===== src/rtl/ahb_slv_if.sv =====
// ---------------------------------------------------------------------------
// ahb_slv_if
//
// AHB slave-side front end. Each accepted AHB beat (address phase followed by
// data phase) becomes one request/acknowledge transaction on a simple local
// bus that feeds a register file or SRAM. Wait states are taken directly from
// the local acknowledge. Illegal accesses and local errors produce the
// two-cycle AHB ERROR response.
//
// Parameters
//   ADDR_WIDTH  local byte-address width. A transfer with any of
//               HADDR[31:ADDR_WIDTH] set is illegal.
//
// Ports
//   CLK, RST_N          clock (rising edge); synchronous active-low reset
//   HSEL .. HREADY      AHB slave inputs (address phase and write data)
//   HREADYOUT, HRESP,   AHB slave response
//   HRDATA
//   LocReq .. LocWData  local request; held until LocAck
//   LocAck, LocErr,     local completion, error (qualified by LocAck) and
//   LocRData            read data (valid with LocAck)
// ---------------------------------------------------------------------------
module ahb_slv_if #(
    parameter int ADDR_WIDTH = 12
) (
    input  logic                  CLK,
    input  logic                  RST_N,
    input  logic                  HSEL,
    input  logic [31:0]           HADDR,
    input  logic [1:0]            HTRANS,
    input  logic                  HWRITE,
    input  logic [2:0]            HSIZE,
    input  logic [2:0]            HBURST,
    input  logic [31:0]           HWDATA,
    input  logic                  HREADY,
    output logic                  HREADYOUT,
    output logic [1:0]            HRESP,
    output logic [31:0]           HRDATA,
    output logic                  LocReq,
    output logic                  LocWrite,
    output logic [ADDR_WIDTH-1:0] LocAddr,
    output logic [2:0]            LocSize,
    output logic [3:0]            LocByteEn,
    output logic [31:0]           LocWData,
    input  logic                  LocAck,
    input  logic                  LocErr,
    input  logic [31:0]           LocRData
);

    localparam logic [1:0] RESP_OKAY  = 2'b00;
    localparam logic [1:0] RESP_ERROR = 2'b01;

    typedef enum logic [1:0] {
        ST_IDLE,
        ST_DATA,
        ST_ERR1,
        ST_ERR2
    } state_t;

    state_t                state;
    state_t                state_next;
    logic [ADDR_WIDTH-1:0] addr_q;
    logic                  write_q;
    logic [2:0]            size_q;
    logic [3:0]            be_q;

    logic                  accept;
    logic                  illegal;
    logic                  load;
    logic [3:0]            be_new;
    logic                  unused_ok;

    // Bursts are handled beat by beat and BUSY is treated like IDLE, so the
    // burst type and HTRANS[0] carry no information for this block.
    assign unused_ok = ^{HTRANS[0], HBURST};

    // A beat is taken only when the previous data phase on the bus has
    // completed (HREADY) and the transfer is NONSEQ or SEQ.
    assign accept = HSEL & HREADY & HTRANS[1];

    always_comb begin
        illegal = 1'b0;
        if (HSIZE > 3'd2)                           illegal = 1'b1;
        if (HSIZE == 3'd1 && HADDR[0])              illegal = 1'b1;
        if (HSIZE == 3'd2 && HADDR[1:0] != 2'b00)   illegal = 1'b1;
        if (HADDR[31:ADDR_WIDTH] != '0)             illegal = 1'b1;
    end

    // Little-endian lane enables. Only evaluated for legal sizes, so the
    // default arm is the word case.
    always_comb begin
        case (HSIZE)
            3'd0:    be_new = 4'b0001 << HADDR[1:0];
            3'd1:    be_new = 4'b0011 << {HADDR[1], 1'b0};
            default: be_new = 4'b1111;
        endcase
    end

    // NOTE: sequential state uses non-blocking assignments so every register
    // samples the pre-edge value of every other, independent of block order.
    always_ff @(posedge CLK) begin
        // NOTE: the captured address-phase registers are few and drive
        // outputs, so they are reset along with the state rather than left
        // uninitialised.
        if (!RST_N) begin
            state   <= ST_IDLE;
            addr_q  <= '0;
            write_q <= 1'b0;
            size_q  <= '0;
            be_q    <= '0;
        end else begin
            state <= state_next;
            if (load) begin
                addr_q  <= HADDR[ADDR_WIDTH-1:0];
                write_q <= HWRITE;
                size_q  <= HSIZE;
                be_q    <= be_new;
            end
        end
    end

    always_comb begin
        // NOTE: every output of this block is given a default first so no
        // path through the case statement can infer a latch.
        state_next = state;
        load       = 1'b0;
        HREADYOUT  = 1'b1;
        HRESP      = RESP_OKAY;
        HRDATA     = '0;
        LocReq     = 1'b0;
        LocWrite   = 1'b0;
        LocAddr    = '0;
        LocSize    = '0;
        LocByteEn  = '0;
        LocWData   = '0;

        case (state)
            ST_IDLE, ST_ERR2: begin
                if (state == ST_ERR2) begin
                    HRESP = RESP_ERROR;
                end
                if (accept) begin
                    state_next = illegal ? ST_ERR1 : ST_DATA;
                    load       = ~illegal;
                end else begin
                    state_next = ST_IDLE;
                end
            end

            ST_DATA: begin
                LocReq    = 1'b1;
                LocWrite  = write_q;
                LocAddr   = addr_q;
                LocSize   = size_q;
                LocByteEn = be_q;
                LocWData  = HWDATA;
                HREADYOUT = LocAck & ~LocErr;
                HRDATA    = write_q ? '0 : LocRData;
                if (LocAck) begin
                    if (LocErr) begin
                        // The failing cycle itself is the first ERROR wait
                        // state's predecessor: ERR1 still drives HREADYOUT low.
                        state_next = ST_ERR1;
                    end else if (accept) begin
                        state_next = illegal ? ST_ERR1 : ST_DATA;
                        load       = ~illegal;
                    end else begin
                        state_next = ST_IDLE;
                    end
                end
            end

            ST_ERR1: begin
                HREADYOUT  = 1'b0;
                HRESP      = RESP_ERROR;
                state_next = ST_ERR2;
            end

            default: begin
                state_next = ST_IDLE;
            end
        endcase
    end

endmodule


===== config.mk =====
export PLATFORM = ihp-sg13g2
export DESIGN_NAME = ahb_slv_if
export DESIGN_NICKNAME = d
export VERILOG_FILES = /design/src/rtl/ahb_slv_if.sv
export SDC_FILE = /design/constraint.sdc
export NUM_CORES = 1
export LEC_CHECK = 0
export BUFFER_PORTS_ARGS = -buffer_cell sg13g2_buf_2
export CAP_MARGIN = 20
export CORE_ASPECT_RATIO = 1.25
export CORE_MARGIN = 22
export CORE_UTILIZATION = 35
export DETAILED_ROUTE_END_ITERATION = 12
export HOLD_SLACK_MARGIN = 0.02
export PLACE_DENSITY_LB_ADDON = 0.05
export SLEW_MARGIN = 20
export SYNTH_ARGS = -nofsm -noshare
export SYNTH_HDL_FRONTEND = slang
export SYNTH_SLANG_ARGS = --single-unit

===== constraint.sdc =====
create_clock -name CLK -period 1.2 [get_ports CLK]
set_input_delay 0.24 -clock CLK [delete_from_list [all_inputs] [get_ports CLK]]
set_output_delay 0.24 -clock CLK [all_outputs]
set_load 0.02 [all_outputs]

# --- After elaboration in Yosys (flattened, before gate mapping) ---
# Cells that the tools add are included.
word_totals:
  input_bits: 111
  wordCells: 51
  out_inout_bits: 88
  register_bits: 22
classes:
  n_bitwise: 5
  shifts: 2
  n_reduce_logical: 7
  order_cmp: 1
  n_eq_ne: 6
  n_mux: 25
op_table:
  columns: ["op", "n"]
  rows:
  - ["32-bit 2-to-1 mux", 3]
  - ["20-bit nonzero test", 1]
  - ["12-bit 2-to-1 mux", 1]
  - ["1-bit 2-to-1 mux", 10]
  - ["2-bit 2-to-1 mux", 4]
  - ["4-bit one-hot mux with 2 select lines", 1]
  - ["1-bit one-hot mux with 2 select lines", 3]
  - ["2-bit one-hot mux with 3 select lines", 1]
  - ["2-bit equality test, second input constant", 2]
  - ["4-bit 2-to-1 mux", 1]
  - ["1-bit by 2-bit << shifter with 4-bit output, first input constant", 1]
  - ["2-bit by 2-bit << shifter with 4-bit output, first input constant", 1]
  - ["1-bit AND", 3]
  - ["3-bit by 1-bit equality test with 1-bit output, second input constant", 1]
  - ["3-bit by 2-bit equality test with 1-bit output, second input constant", 1]
  - ["3-bit by 2-bit > comparator with 1-bit output, second input constant", 1]
  - ["3-bit logical NOT", 1]
  - ["3-bit 2-to-1 mux", 1]
  - ["2-bit by 1-bit equality test with 1-bit output, second input constant", 1]
  - ["1-bit logical AND", 2]
  - ["2-bit logical NOT", 1]
  - ["2-bit inequality test, second input constant", 1]
  - ["1-bit inverter", 2]
  - ["2-bit nonzero test", 1]
  - ["2-bit OR reduction", 1]

# --- Logic depth before layout (Yosys ltp) ---
# Gate-level depths: netlist (run 1).
logic_depth:
  ltp_word: 10
  depth_mapped: 6
  ltp_nobuf: 5

# --- Worst setup path after synthesis (run 1) ---
# OpenSTA, ideal clock, no wires.
synth_path:
  path_type: "in2reg"
  startpoint: "input HADDR[18]"
  endpoint: "register addr_q[10]"
  path_slack_ns: -0.073
  cell_stages: 6
  required_ns: 1.074
  arrival_ns: 1.146
  cell_sequence: "nor4_2 nand4_1 nor4_2 buf_8 nand3_1 a21oi_1"
synth_between:
  elab_chain_len: 7
synth_rtl:
  columns: ["element", "line_no", "text"]
  rows:
  - ["from (decl)", "29", "input logic [31:0] HADDR,"]
  - ["20-bit nonzero test (*)", "86", "if (HADDR[31:ADDR_WIDTH] != '0) illegal = 1'b1;"]
  - ["1-bit 2-to-1 mux (*)", "86", null]
  - ["1-bit inverter (*)", "144, 166", null]
  - ["1-bit 2-to-1 mux (*)", "142, 164", null]
  - ["1-bit 2-to-1 mux", "160", "if (LocErr) begin"]
  - ["1-bit 2-to-1 mux", "159", "if (LocAck) begin"]
  - ["1-bit one-hot mux with 2 select lines (*)", "137", "case (state)"]
  - ["to (signal assigned)", "114", "addr_q <= HADDR[ADDR_WIDTH-1:0];"]
  - ["to (decl)", "62", "logic [ADDR_WIDTH-1:0] addr_q;"]
# Every way passes the cells marked *; elsewhere a longest branch is shown, timed or not.
# A chain may end at the register's enable or synchronous reset.

# --- Worst setup path after layout (run 1) ---
layout_path:
  startpoint: "register state[0]"
  endpoint: "output HRDATA[24]"
layout_between:
  elab_chain_len: 2
layout_rtl:
  columns: ["element", "line_no", "text"]
  rows:
  - ["from (decl)", "60", "state_t state;"]
  - ["from (signal assigned)", "112", "state <= state_next;"]
  - ["2-bit by 1-bit equality test with 1-bit output", "137", null]
  - ["32-bit 2-to-1 mux", "137", null]
  - ["to (decl)", "38", "output logic [31:0] HRDATA,"]
# No other way between the ends.

==> report_table.html, run 1 <==
<table>
<tr><th>Metric</th><th>Value</th></tr>
<tr><th colspan="2">Final layout</th></tr>
<tr><td>Core utilization of the finished layout</td><td>0.7780</td></tr>
<tr><td>Layout cell share with drive strength beyond 1</td><td>0.5010</td></tr>
<tr><td>Fin nets</td><td>just over 600</td></tr>
<tr><td>Number of inserted diodes</td><td>0</td></tr>
<tr><td>Post-synthesis to final-layout area growth</td><td>120.0%</td></tr>
<tr><th colspan="2">Floorplan</th></tr>
<tr><td>Tapcells</td><td>0</td></tr>
<tr><td>Horiz. Die Dim</td><td>about 130 µm</td></tr>
<tr><td>Top-level I/O count</td><td>about 200</td></tr>
<tr><td>Initial core utilization</td><td>0.3537</td></tr>
<tr><td>Area of the die</td><td>slightly below 20000 µm²</td></tr>
<tr><td>Height of the die</td><td>approximately 150 µm</td></tr>
<tr><td>Standard-cell rows</td><td>28</td></tr>
<tr><td>Total core area</td><td>~9000 µm²</td></tr>
<tr><th colspan="2">Worst setup path</th></tr>
<tr><td>Buf+Inv Stages, Crit Path</td><td>2</td></tr>
<tr><td>Family of cells with the greatest summed delay on the critical path</td><td>simple AND/OR/NAND/NOR gates</td></tr>
<tr><td>Cell seen most often among critical-path stages</td><td>sg13g2_buf_8</td></tr>
<tr><td>Nature of the critical path startpoint</td><td>flip-flop</td></tr>
<tr><td>Cells along the critical path</td><td>nor2b_2 -&gt; and2_2 -&gt; buf_8 -&gt; and2_1 -&gt; buf_8</td></tr>
<tr><td>Delay of the slowest critical-path stage</td><td>0.21 ns</td></tr>
<tr><td>Critical path data required time</td><td>0.96 ns</td></tr>
<tr><td>Type of element capturing the critical path</td><td>primary output</td></tr>
<tr><td>Worst-path cell with the longest stage delay</td><td>sg13g2_and2_2</td></tr>
<tr><td>Worst path arrival time</td><td>approximately 1.1 ns</td></tr>
<tr><td>Maximum fanout encountered on the critical timing path</td><td>7</td></tr>
<tr><td>Path type of the worst setup path</td><td>flip-flop to primary output</td></tr>
<tr><th colspan="2">STA</th></tr>
<tr><td>Final worst path period need</td><td>1.303 ns</td></tr>
<tr><td>Clock Skews</td><td>~0.0012 ns</td></tr>
<tr><td>Relative slew margins</td><td>0.9283</td></tr>
<tr><td>Transition time at the pin with the least slew margin</td><td>about 0.18 ns</td></tr>
<tr><td>Final WS setup</td><td>-0.1027 ns</td></tr>
<tr><td>Setup violators final</td><td>40</td></tr>
<tr><td>Hold Vio Cnt, Final</td><td>0</td></tr>
<tr><td>Final Cycle Share</td><td>1.086</td></tr>
<tr><td>Setup repair after global routing missed its margin</td><td>true</td></tr>
<tr><td>Hold slack final</td><td>~0.23 ns</td></tr>
<tr><td>Slew Limit Fails</td><td>0</td></tr>
<tr><td>Pins over their fanout limit</td><td>0</td></tr>
<tr><td>Max Clock Freq</td><td>about 770 MHz</td></tr>
<tr><th colspan="2">Logic synthesis</th></tr>
<tr><td>Sequential area share after synthesis</td><td>0.3388</td></tr>
<tr><td>Cell area after synthesis</td><td>about 3200 µm²</td></tr>
<tr><td>Post-synthesis register bit count</td><td>22</td></tr>
<tr><td>Mapped Avg Cell Area</td><td>between 10 and 15 µm²</td></tr>
<tr><td>YS warnings</td><td>1</td></tr>
<tr><td>Number of instances in the synthesized netlist</td><td>around 240</td></tr>
<tr><td>Synth unique cells</td><td>25</td></tr>
<tr><th colspan="2">Status</th></tr>
<tr><td>Failing checks</td><td>negative setup slack</td></tr>
<tr><td>Run status</td><td>complete, but fails checks</td></tr>
<tr><th colspan="2">Route</th></tr>
<tr><td>Total wirelength of the detailed-routed design</td><td>around 15000 µm</td></tr>
<tr><td>Antenna Nets Post-Route</td><td>0</td></tr>
<tr><td>Detail-routed net length per standard cell</td><td>~30 µm</td></tr>
<tr><td>Initial detailed-routing violation count</td><td>~130</td></tr>
<tr><td>Total number of vias</td><td>roughly 2500</td></tr>
<tr><td>DRC violation count after routing</td><td>0</td></tr>
<tr><td>Via count normalized by instance count</td><td>approximately 4.9</td></tr>
<tr><td>Drt first pass iters</td><td>4</td></tr>
<tr><th colspan="2">GRT</th></tr>
<tr><td>Number of global-route vias before repair</td><td>approximately 2300</td></tr>
<tr><td>Pin count of the biggest net entering global routing</td><td>9</td></tr>
<tr><td>Global-route total usage across every layer</td><td>0.08412</td></tr>
<tr><td>Global-route Metal2 utilization</td><td>0.2184</td></tr>
<tr><td>Number of antenna violations at the first check in global routing</td><td>0</td></tr>
<tr><td>Metal4 Resource Use GR</td><td>0</td></tr>
<tr><td>Metal3 track demand over resource in global routing</td><td>0.1288</td></tr>
<tr><td>Highest-utilization routing layer at the global route stage</td><td>Metal2</td></tr>
<tr><td>Global route total overflow</td><td>0</td></tr>
<tr><td>Global-route wire length before repair</td><td>around 17000 µm</td></tr>
<tr><th colspan="2">Pwr</th></tr>
<tr><td>Static Leakage</td><td>0.2292 µW</td></tr>
<tr><td>Worst-case vdd ir drop</td><td>roughly 0.0028 V</td></tr>
<tr><td>Pwr dens</td><td>277.7 nW/µm²</td></tr>
<tr><td>Total power</td><td>1943 µW</td></tr>
<tr><th colspan="2">CTS</th></tr>
<tr><td>Total number of H-tree levels</td><td>2</td></tr>
<tr><td>Clock tree root buffer cell</td><td>sg13g2_buf_4</td></tr>
<tr><td>Total CTS buffers</td><td>5</td></tr>
<tr><td>Clock tree from TritonCTS</td><td>done</td></tr>
<tr><td>Number of buffers on the longest clock path</td><td>2</td></tr>
<tr><td>Clock slew seen by the registers of the worst setup and hold paths</td><td>around 0.040 ns</td></tr>
<tr><td>Sinks on the clock net</td><td>22</td></tr>
<tr><td>Insertion delay of the later-clocked pin in the worst-skew pair</td><td>about 0.19 ns</td></tr>
<tr><th colspan="2">Placement</th></tr>
<tr><td>RD Place Congestion</td><td>about 0.57</td></tr>
<tr><td>IO Port Bufs</td><td>between 150 and 200</td></tr>
<tr><td>Worst setup slack before clock tree synthesis</td><td>-0.1427 ns</td></tr>
<tr><td>Total half-perimeter wirelength after legalization and detailed placement</td><td>slightly above 10000 µm</td></tr>
<tr><th colspan="2">Hold path</th></tr>
<tr><td>Class of the tightest hold or removal check</td><td>input pin to flip-flop</td></tr>
<tr><th colspan="2">Job</th></tr>
<tr><td>Max-capacitance violation count</td><td>0</td></tr>
</table>
==> layout by cell type, fill, tap and decap left out, drive strengths merged <==
| cell | count |
|---|---|
| o21ai | 5 |
| and3 | 1 |
| mux2 | 4 |
| a21oi | 21 |
| buf | 256 |
| a221oi | 1 |
| nand2b | 1 |
| a21o | 15 |
| and2 | 94 |
| nand4 | 2 |
| nand3 | 15 |
| dfrbpq | 22 |
| nor3 | 2 |
| tielo | 1 |
| tiehi | 22 |
| inv | 20 |
| nor2 | 4 |
| nand2 | 3 |
| nor4 | 5 |
| nor2b | 3 |
==> sequential cells by signal, summed over array words and instances (netlist names) <==
| signal | count |
|---|---|
| addr_q | 12 |
| write_q | 1 |
| be_q | 4 |
| state | 2 |
| size_q | 3 |
==> layout make-up <==
cell class / count / area [µm²]
repair buffers: 251 / 3788
inverters: 18 / 97.98
fillers: 353 / 1996
clock buffers: 5 / 72.58
clock inverters: 2 / 10.89
multi-input cells: 176 / 1782
flip-flops and latches: 22 / 1078
tie cells: 23 / 166.9
==> kinds of logic after synthesis <==
logic type,share of synthesized area
simple gates,0.3856
compound gates,0.1386
buf+inv,0.1095
flops,0.3388
mux,0.02282
other cells,0.004564
==> repair_timing <==
item                       in CTS  in global routing
gates cloned                    0                  0
pin swaps                      31                 42
setup endpoints to repair      78                 88
hold buffers                    0                  0
resized for setup              58                 71
setup buffers                   8                 12
==> worst reg2reg max path, stage by stage, from the launching register on <==
cell             delay (ns)
sg13g2_dfrbpq_1        0.18
sg13g2_nor2b_2         0.13
sg13g2_buf_2           0.11
sg13g2_buf_2           0.08
sg13g2_a21oi_2         0.07
sg13g2_buf_8           0.09
sg13g2_buf_1           0.08
sg13g2_buf_4           0.10
sg13g2_a21o_1          0.11
sg13g2_a21oi_1         0.07
==> synth_stat cells <==
cell | count | area, µm²
sg13g2_buf_2 | 1 | 9.072
sg13g2_tiehi | 1 | 7.258
sg13g2_dlygate4sd2_1 | 1 | 14.52
sg13g2_nand2b_1 | 1 | 9.072
sg13g2_a21oi_1 | 21 | 190.5
sg13g2_nor3_1 | 2 | 18.14
sg13g2_nand2_1 | 3 | 21.77
sg13g2_buf_1 | 13 | 94.35
sg13g2_buf_8 | 5 | 117.9
sg13g2_nor2_1 | 4 | 29.03
sg13g2_nor2b_1 | 3 | 27.22
sg13g2_buf_4 | 1 | 14.52
sg13g2_tielo | 1 | 7.258
sg13g2_a21o_1 | 15 | 190.5
sg13g2_inv_1 | 18 | 97.98
sg13g2_nand3_1 | 15 | 136.1
sg13g2_dfrbpq_1 | 22 | 1078
sg13g2_and2_1 | 94 | 852.8
sg13g2_o21ai_1 | 5 | 45.36
sg13g2_and3_1 | 1 | 12.70
sg13g2_a221oi_1 | 1 | 14.52
sg13g2_nor4_2 | 4 | 87.09
sg13g2_nor4_1 | 1 | 10.89
sg13g2_mux2_1 | 4 | 72.58
sg13g2_nand4_1 | 2 | 21.77
==> final timing paths <==
path                            startpoint         end  slack, ns  cells past startpoint
worst max-delay path              state[0]  HRDATA[24]      -0.10                      5
worst min-delay path             HADDR[10]  addr_q[10]       0.23                      3
worst max register to register    state[0]   addr_q[3]       0.06                      9
worst min register to register   size_q[2]   size_q[2]       0.30                      1
==> per-stage QoR <==
step	setup TNS, ns	area [µm²]	cells
detailed placement	-2.395	5303	472
CTS	-1.888	6115	487
global placement	-2.237	5303	472
floorplan	-0.2707	3333	260
finish	-2.340	6996	497
global route	-6.526	6996	497
==> power by group <==
part	total [µW]	internal, µW	switching, µW
clock network	324	159	165
logic	623	380	243
registers	996	994	1.61
total	1940	1530	409
==> per-layer routing <==
layer   part of all wire  up-vias  wire, µm
Metal4             0.019        0       279
Metal1                 -     1277         -
Metal2              0.53     1128      7875
Metal3              0.45       49      6757
Metal5                 0        -         0
(Power assumes the default switching activity.)
==> run 2, diff against run 1 <==
ABC_CLOCK_PERIOD_IN_PS = 1200   (was not set)
BUFFER_PORTS_ARGS = -buffer_cell sg13g2_buf_4   (was -buffer_cell sg13g2_buf_2)
==> run 2 against run 1 <==
Compared with the run above:
- the flow still finishes with violations (negative setup slack)
- largest cell class unchanged
- combinational power is 4.5% higher
- highest routed layer unchanged
- critical path type unchanged
- register-to-register slack improved by 0.02 ns
- total power is 1.3% higher
- routed wire length grew 1.2%
- worst setup slack gained 0.035 ns
- clock power fell by 1%
- worst hold slack improved by 0.0027 ns
- count of clock-buffer cells in the layout unchanged
- first-iteration DRC count is 18% higher
==> report_table.html, run 2 (synthesis results as in run 1) <==
<table>
<tr><th>Metric</th><th>Value</th></tr>
<tr><th colspan="2">Status</th></tr>
<tr><td>Run status</td><td>complete, but fails checks</td></tr>
<tr><td>Failing checks</td><td>negative setup slack</td></tr>
<tr><th colspan="2">Worst setup path</th></tr>
<tr><td>Critical path data required time</td><td>0.96 ns (about the same)</td></tr>
<tr><td>Type of element capturing the critical path</td><td>primary output</td></tr>
<tr><td>Path type of the worst setup path</td><td>flip-flop to primary output</td></tr>
<tr><td>Nature of the critical path startpoint</td><td>flip-flop</td></tr>
<tr><td>Terminus of the critical flop-to-flop path</td><td>addr_q[10]</td></tr>
<tr><td>Cells on worst reg2reg path</td><td>8 (-1)</td></tr>
<tr><td>Worst path arrival time</td><td>1.03 ns (-0.03 ns)</td></tr>
<tr><td>Worst-case register-to-register setup slack</td><td>0.08 ns (+0.02 ns)</td></tr>
<tr><td>Launch instance of the worst register-to-register path</td><td>state[0]</td></tr>
<tr><td>Maximum fanout encountered on the critical timing path</td><td>7 (unchanged)</td></tr>
<tr><th colspan="2">CTS</th></tr>
<tr><td>Sinks on the clock net</td><td>22 (unchanged)</td></tr>
<tr><td>Total number of H-tree levels</td><td>2 (unchanged)</td></tr>
<tr><td>Total CTS buffers</td><td>5 (unchanged)</td></tr>
<tr><td>Clock tree from TritonCTS</td><td>done</td></tr>
<tr><td>Clock slew seen by the registers of the worst setup and hold paths</td><td>0.05 ns (about the same)</td></tr>
<tr><td>Clock tree root buffer cell</td><td>sg13g2_buf_4</td></tr>
<tr><td>Number of buffers on the longest clock path</td><td>2 (unchanged)</td></tr>
<tr><td>Number of buffers added to fix hold violations after cts</td><td>0 (unchanged)</td></tr>
<tr><td>Insertion delay of the later-clocked pin in the worst-skew pair</td><td>0.19 ns (about the same)</td></tr>
<tr><th colspan="2">Route</th></tr>
<tr><td>Drt first pass iters</td><td>4 (unchanged)</td></tr>
<tr><td>Detail-routed net length per standard cell</td><td>30.98 µm (+3.2%)</td></tr>
<tr><td>Sum of Metal3 wire segment lengths after detailed routing</td><td>6902 µm (+2.1%)</td></tr>
<tr><td>Initial detailed-routing violation count</td><td>148 (+18%)</td></tr>
<tr><td>Total number of vias</td><td>2408 (-1.9%)</td></tr>
<tr><td>DRC violation count after routing</td><td>0 (unchanged)</td></tr>
<tr><td>Metal4 wire length</td><td>183 µm (-34%)</td></tr>
<tr><td>Total wirelength of the detailed-routed design</td><td>15090 µm (+1.2%)</td></tr>
<tr><td>Antenna Nets Post-Route</td><td>0 (unchanged)</td></tr>
<tr><td>Via count normalized by instance count</td><td>4.945 (+0.14%)</td></tr>
<tr><td>Routed length on Metal2</td><td>8000 µm (+1.6%)</td></tr>
<tr><th colspan="2">Pwr</th></tr>
<tr><td>P_sw</td><td>397.7 µW (-2.9%)</td></tr>
<tr><td>Internal cell power</td><td>1569 µW (+2.4%)</td></tr>
<tr><td>Pwr dens</td><td>256.5 nW/µm² (-7.6%)</td></tr>
<tr><td>Share of total power in the clock network</td><td>0.162 (-0.005)</td></tr>
<tr><td>Part of the total power dissipated in combinational logic</td><td>0.331 (+0.010)</td></tr>
<tr><td>Switch share</td><td>0.2022 (-0.008621)</td></tr>
<tr><td>Static Leakage</td><td>0.2133 µW (-6.9%)</td></tr>
<tr><td>Total power</td><td>1967 µW (+1.3%)</td></tr>
<tr><td>Sequential fraction of design power</td><td>0.506 (-0.007)</td></tr>
<tr><td>Worst-case vdd ir drop</td><td>0.005786 V (+110%)</td></tr>
<tr><th colspan="2">Final layout</th></tr>
<tr><td>Post-synthesis to final-layout area growth</td><td>141.1%</td></tr>
<tr><td>Commonest cells after routing, fill and taps aside</td><td>sg13g2_buf_4 (127), sg13g2_and2_1 (83), sg13g2_buf_8 (83)</td></tr>
<tr><td>Flip-flop count of the largest register after layout</td><td>12 (unchanged)</td></tr>
<tr><td>Area of the multi-input gates</td><td>1787 µm² (+0.31%)</td></tr>
<tr><td>Fin nets</td><td>598 (-1.6%)</td></tr>
<tr><td>Post-route design area</td><td>7668 µm² (+9.6%)</td></tr>
<tr><td>Core utilization of the finished layout</td><td>0.8527 (+0.07466)</td></tr>
<tr><td>Largest reg by FF count</td><td>addr_q</td></tr>
<tr><td>Layout cell share with drive strength beyond 1</td><td>0.5051 (+0.004127)</td></tr>
<tr><td>Number of inserted diodes</td><td>0 (unchanged)</td></tr>
<tr><td>Fill cells</td><td>285 (-19%)</td></tr>
<tr><td>Combined flip-flop and latch cell area</td><td>1078 µm² (unchanged)</td></tr>
<tr><td>Registers with the most flip-flops</td><td>addr_q x12, be_q x4, size_q x3</td></tr>
<tr><td>Most common cell after layout, fill and taps aside</td><td>sg13g2_buf_4</td></tr>
<tr><th colspan="2">STA</th></tr>
<tr><td>Relative slew margins</td><td>0.9315 (+0.003171)</td></tr>
<tr><td>Transition time at the pin with the least slew margin</td><td>0.1718 ns (-0.007951 ns)</td></tr>
<tr><td>Pins over their fanout limit</td><td>0 (unchanged)</td></tr>
<tr><td>Final worst path period need</td><td>1.268 ns (-0.03503 ns)</td></tr>
<tr><td>Final WS setup</td><td>-0.06765 ns (+0.03503 ns)</td></tr>
<tr><td>Setup repair after global routing missed its margin</td><td>true</td></tr>
<tr><td>Clock Skews</td><td>0.004166 ns (+0.002971 ns)</td></tr>
<tr><td>Hold slack final</td><td>0.2281 ns (+0.002685 ns)</td></tr>
<tr><td>Setup violators final</td><td>29 (-28%)</td></tr>
<tr><td>Final Cycle Share</td><td>1.056 (-0.02919)</td></tr>
<tr><td>Hold Vio Cnt, Final</td><td>0 (unchanged)</td></tr>
<tr><td>Max Clock Freq</td><td>788.9 MHz (+2.8%)</td></tr>
<tr><td>Slew Limit Fails</td><td>0 (unchanged)</td></tr>
<tr><td>Fin Setup TNS</td><td>-1.129 ns (+1.212 ns)</td></tr>
<tr><th colspan="2">Hold path</th></tr>
<tr><td>Hold_sp</td><td>HADDR[2]</td></tr>
<tr><td>Class of the tightest hold or removal check</td><td>input pin to flip-flop</td></tr>
<tr><td>Hold path endpoint</td><td>addr_q[2]</td></tr>
<tr><td>Worst hold path depth</td><td>3 (unchanged)</td></tr>
<tr><th colspan="2">GRT</th></tr>
<tr><td>Global route total overflow</td><td>0 (unchanged)</td></tr>
<tr><td>Global-route total usage across every layer</td><td>0.08637 (+0.002249)</td></tr>
<tr><td>Number of antenna violations at the first check in global routing</td><td>0 (unchanged)</td></tr>
<tr><td>Number of global-route vias before repair</td><td>2339 (+2.1%)</td></tr>
<tr><td>Global-route wire length before repair</td><td>17910 µm (+2.5%)</td></tr>
<tr><td>Pin count of the biggest net entering global routing</td><td>9 (unchanged)</td></tr>
<tr><th colspan="2">Placement</th></tr>
<tr><td>Area after DPL</td><td>6294 µm² (+19%)</td></tr>
<tr><td>Total half-perimeter wirelength after legalization and detailed placement</td><td>11220 µm (+9.0%)</td></tr>
<tr><td>IO Port Bufs</td><td>193 (unchanged)</td></tr>
<tr><td>RD Place Congestion</td><td>0.5587 (-1.5%)</td></tr>
<tr><th colspan="2">Floorplan</th></tr>
<tr><td>Total core area</td><td>8992 µm² (unchanged)</td></tr>
<tr><td>Horiz. Die Dim</td><td>129.3 µm (unchanged)</td></tr>
<tr><td>Initial core utilization</td><td>0.3537 (unchanged)</td></tr>
<tr><td>Area of the die</td><td>19460 µm² (unchanged)</td></tr>
<tr><td>Top-level I/O count</td><td>199 (unchanged)</td></tr>
<tr><td>Height of the die</td><td>150.6 µm (unchanged)</td></tr>
<tr><td>Tapcells</td><td>0 (unchanged)</td></tr>
<tr><td>Standard-cell rows</td><td>28 (unchanged)</td></tr>
<tr><th colspan="2">Job</th></tr>
<tr><td>Max-capacitance violation count</td><td>0 (unchanged)</td></tr>
</table>
## run 2: metrics by stage
| stage | worst slack [ns] | std cells |
|---|---|---|
| global placement | -0.1157 | 472 |
| global route | -0.1352 | 487 |
| detailed placement | -0.1482 | 472 |
| floorplan | -0.02069 | 260 |
| CTS | -0.04594 | 484 |
| finish | -0.06765 | 487 |
## run 2: routing by layer
metal	vias up	global-route usage	share of wire
Metal1	1265	-	-
Metal2	1098	0.2073	0.53
Metal3	45	0.1451	0.46
Metal4	0	0	0.012
Metal5	-	0	0
## run 2: repair_timing
item,4_1_cts,5_1_grt
cloned,0,0
pin swaps,25,55
setup buffers,5,3
gates resized for setup,54,82
endpoints found under the setup margin,77,94
## run 2: power groups by stage
stage          logic (µW)  registers (µW)  clock network (µW)
2_1_floorplan         166            1010                   0
3_3_place_gp          468            1010                   0
3_5_place_dp          477            1010                   0
4_1_cts               550             996                 327
5_1_grt               681             995                 358
6_report              651             996                 320
## run 2: critical path, cell delays in order, from the launching register on
cell	delay, ns
sg13g2_dfrbpq_1	0.19
sg13g2_nor2b_2	0.13
sg13g2_and2_2	0.15
sg13g2_buf_8	0.09
sg13g2_buf_8	0.08
sg13g2_and2_1	0.12
sg13g2_buf_8	0.09
## run 2: area by class of cell
class                   instances  area share
repair buffers                241      0.5809
multi-input cells             176      0.2331
flip-flops and latches         22      0.1406
tie cells                      23     0.02177
inverters                      18     0.01278
clock buffers                   5    0.009465
clock inverters                 2    0.001420
## run 2: how the worst max path moves through the flow
stage	from	endpoint	slack, ns	cells past startpoint
floorplan	HADDR[16]	addr_q[11]	-0.02	6
global placement	HSIZE[2]	addr_q[10]	-0.12	9
detailed placement	HADDR[16]	addr_q[6]	-0.15	9
CTS	state[0]	HRDATA[0]	-0.05	6
global route	state[0]	HRDATA[26]	-0.14	6
finish	state[0]	HRDATA[30]	-0.07	6
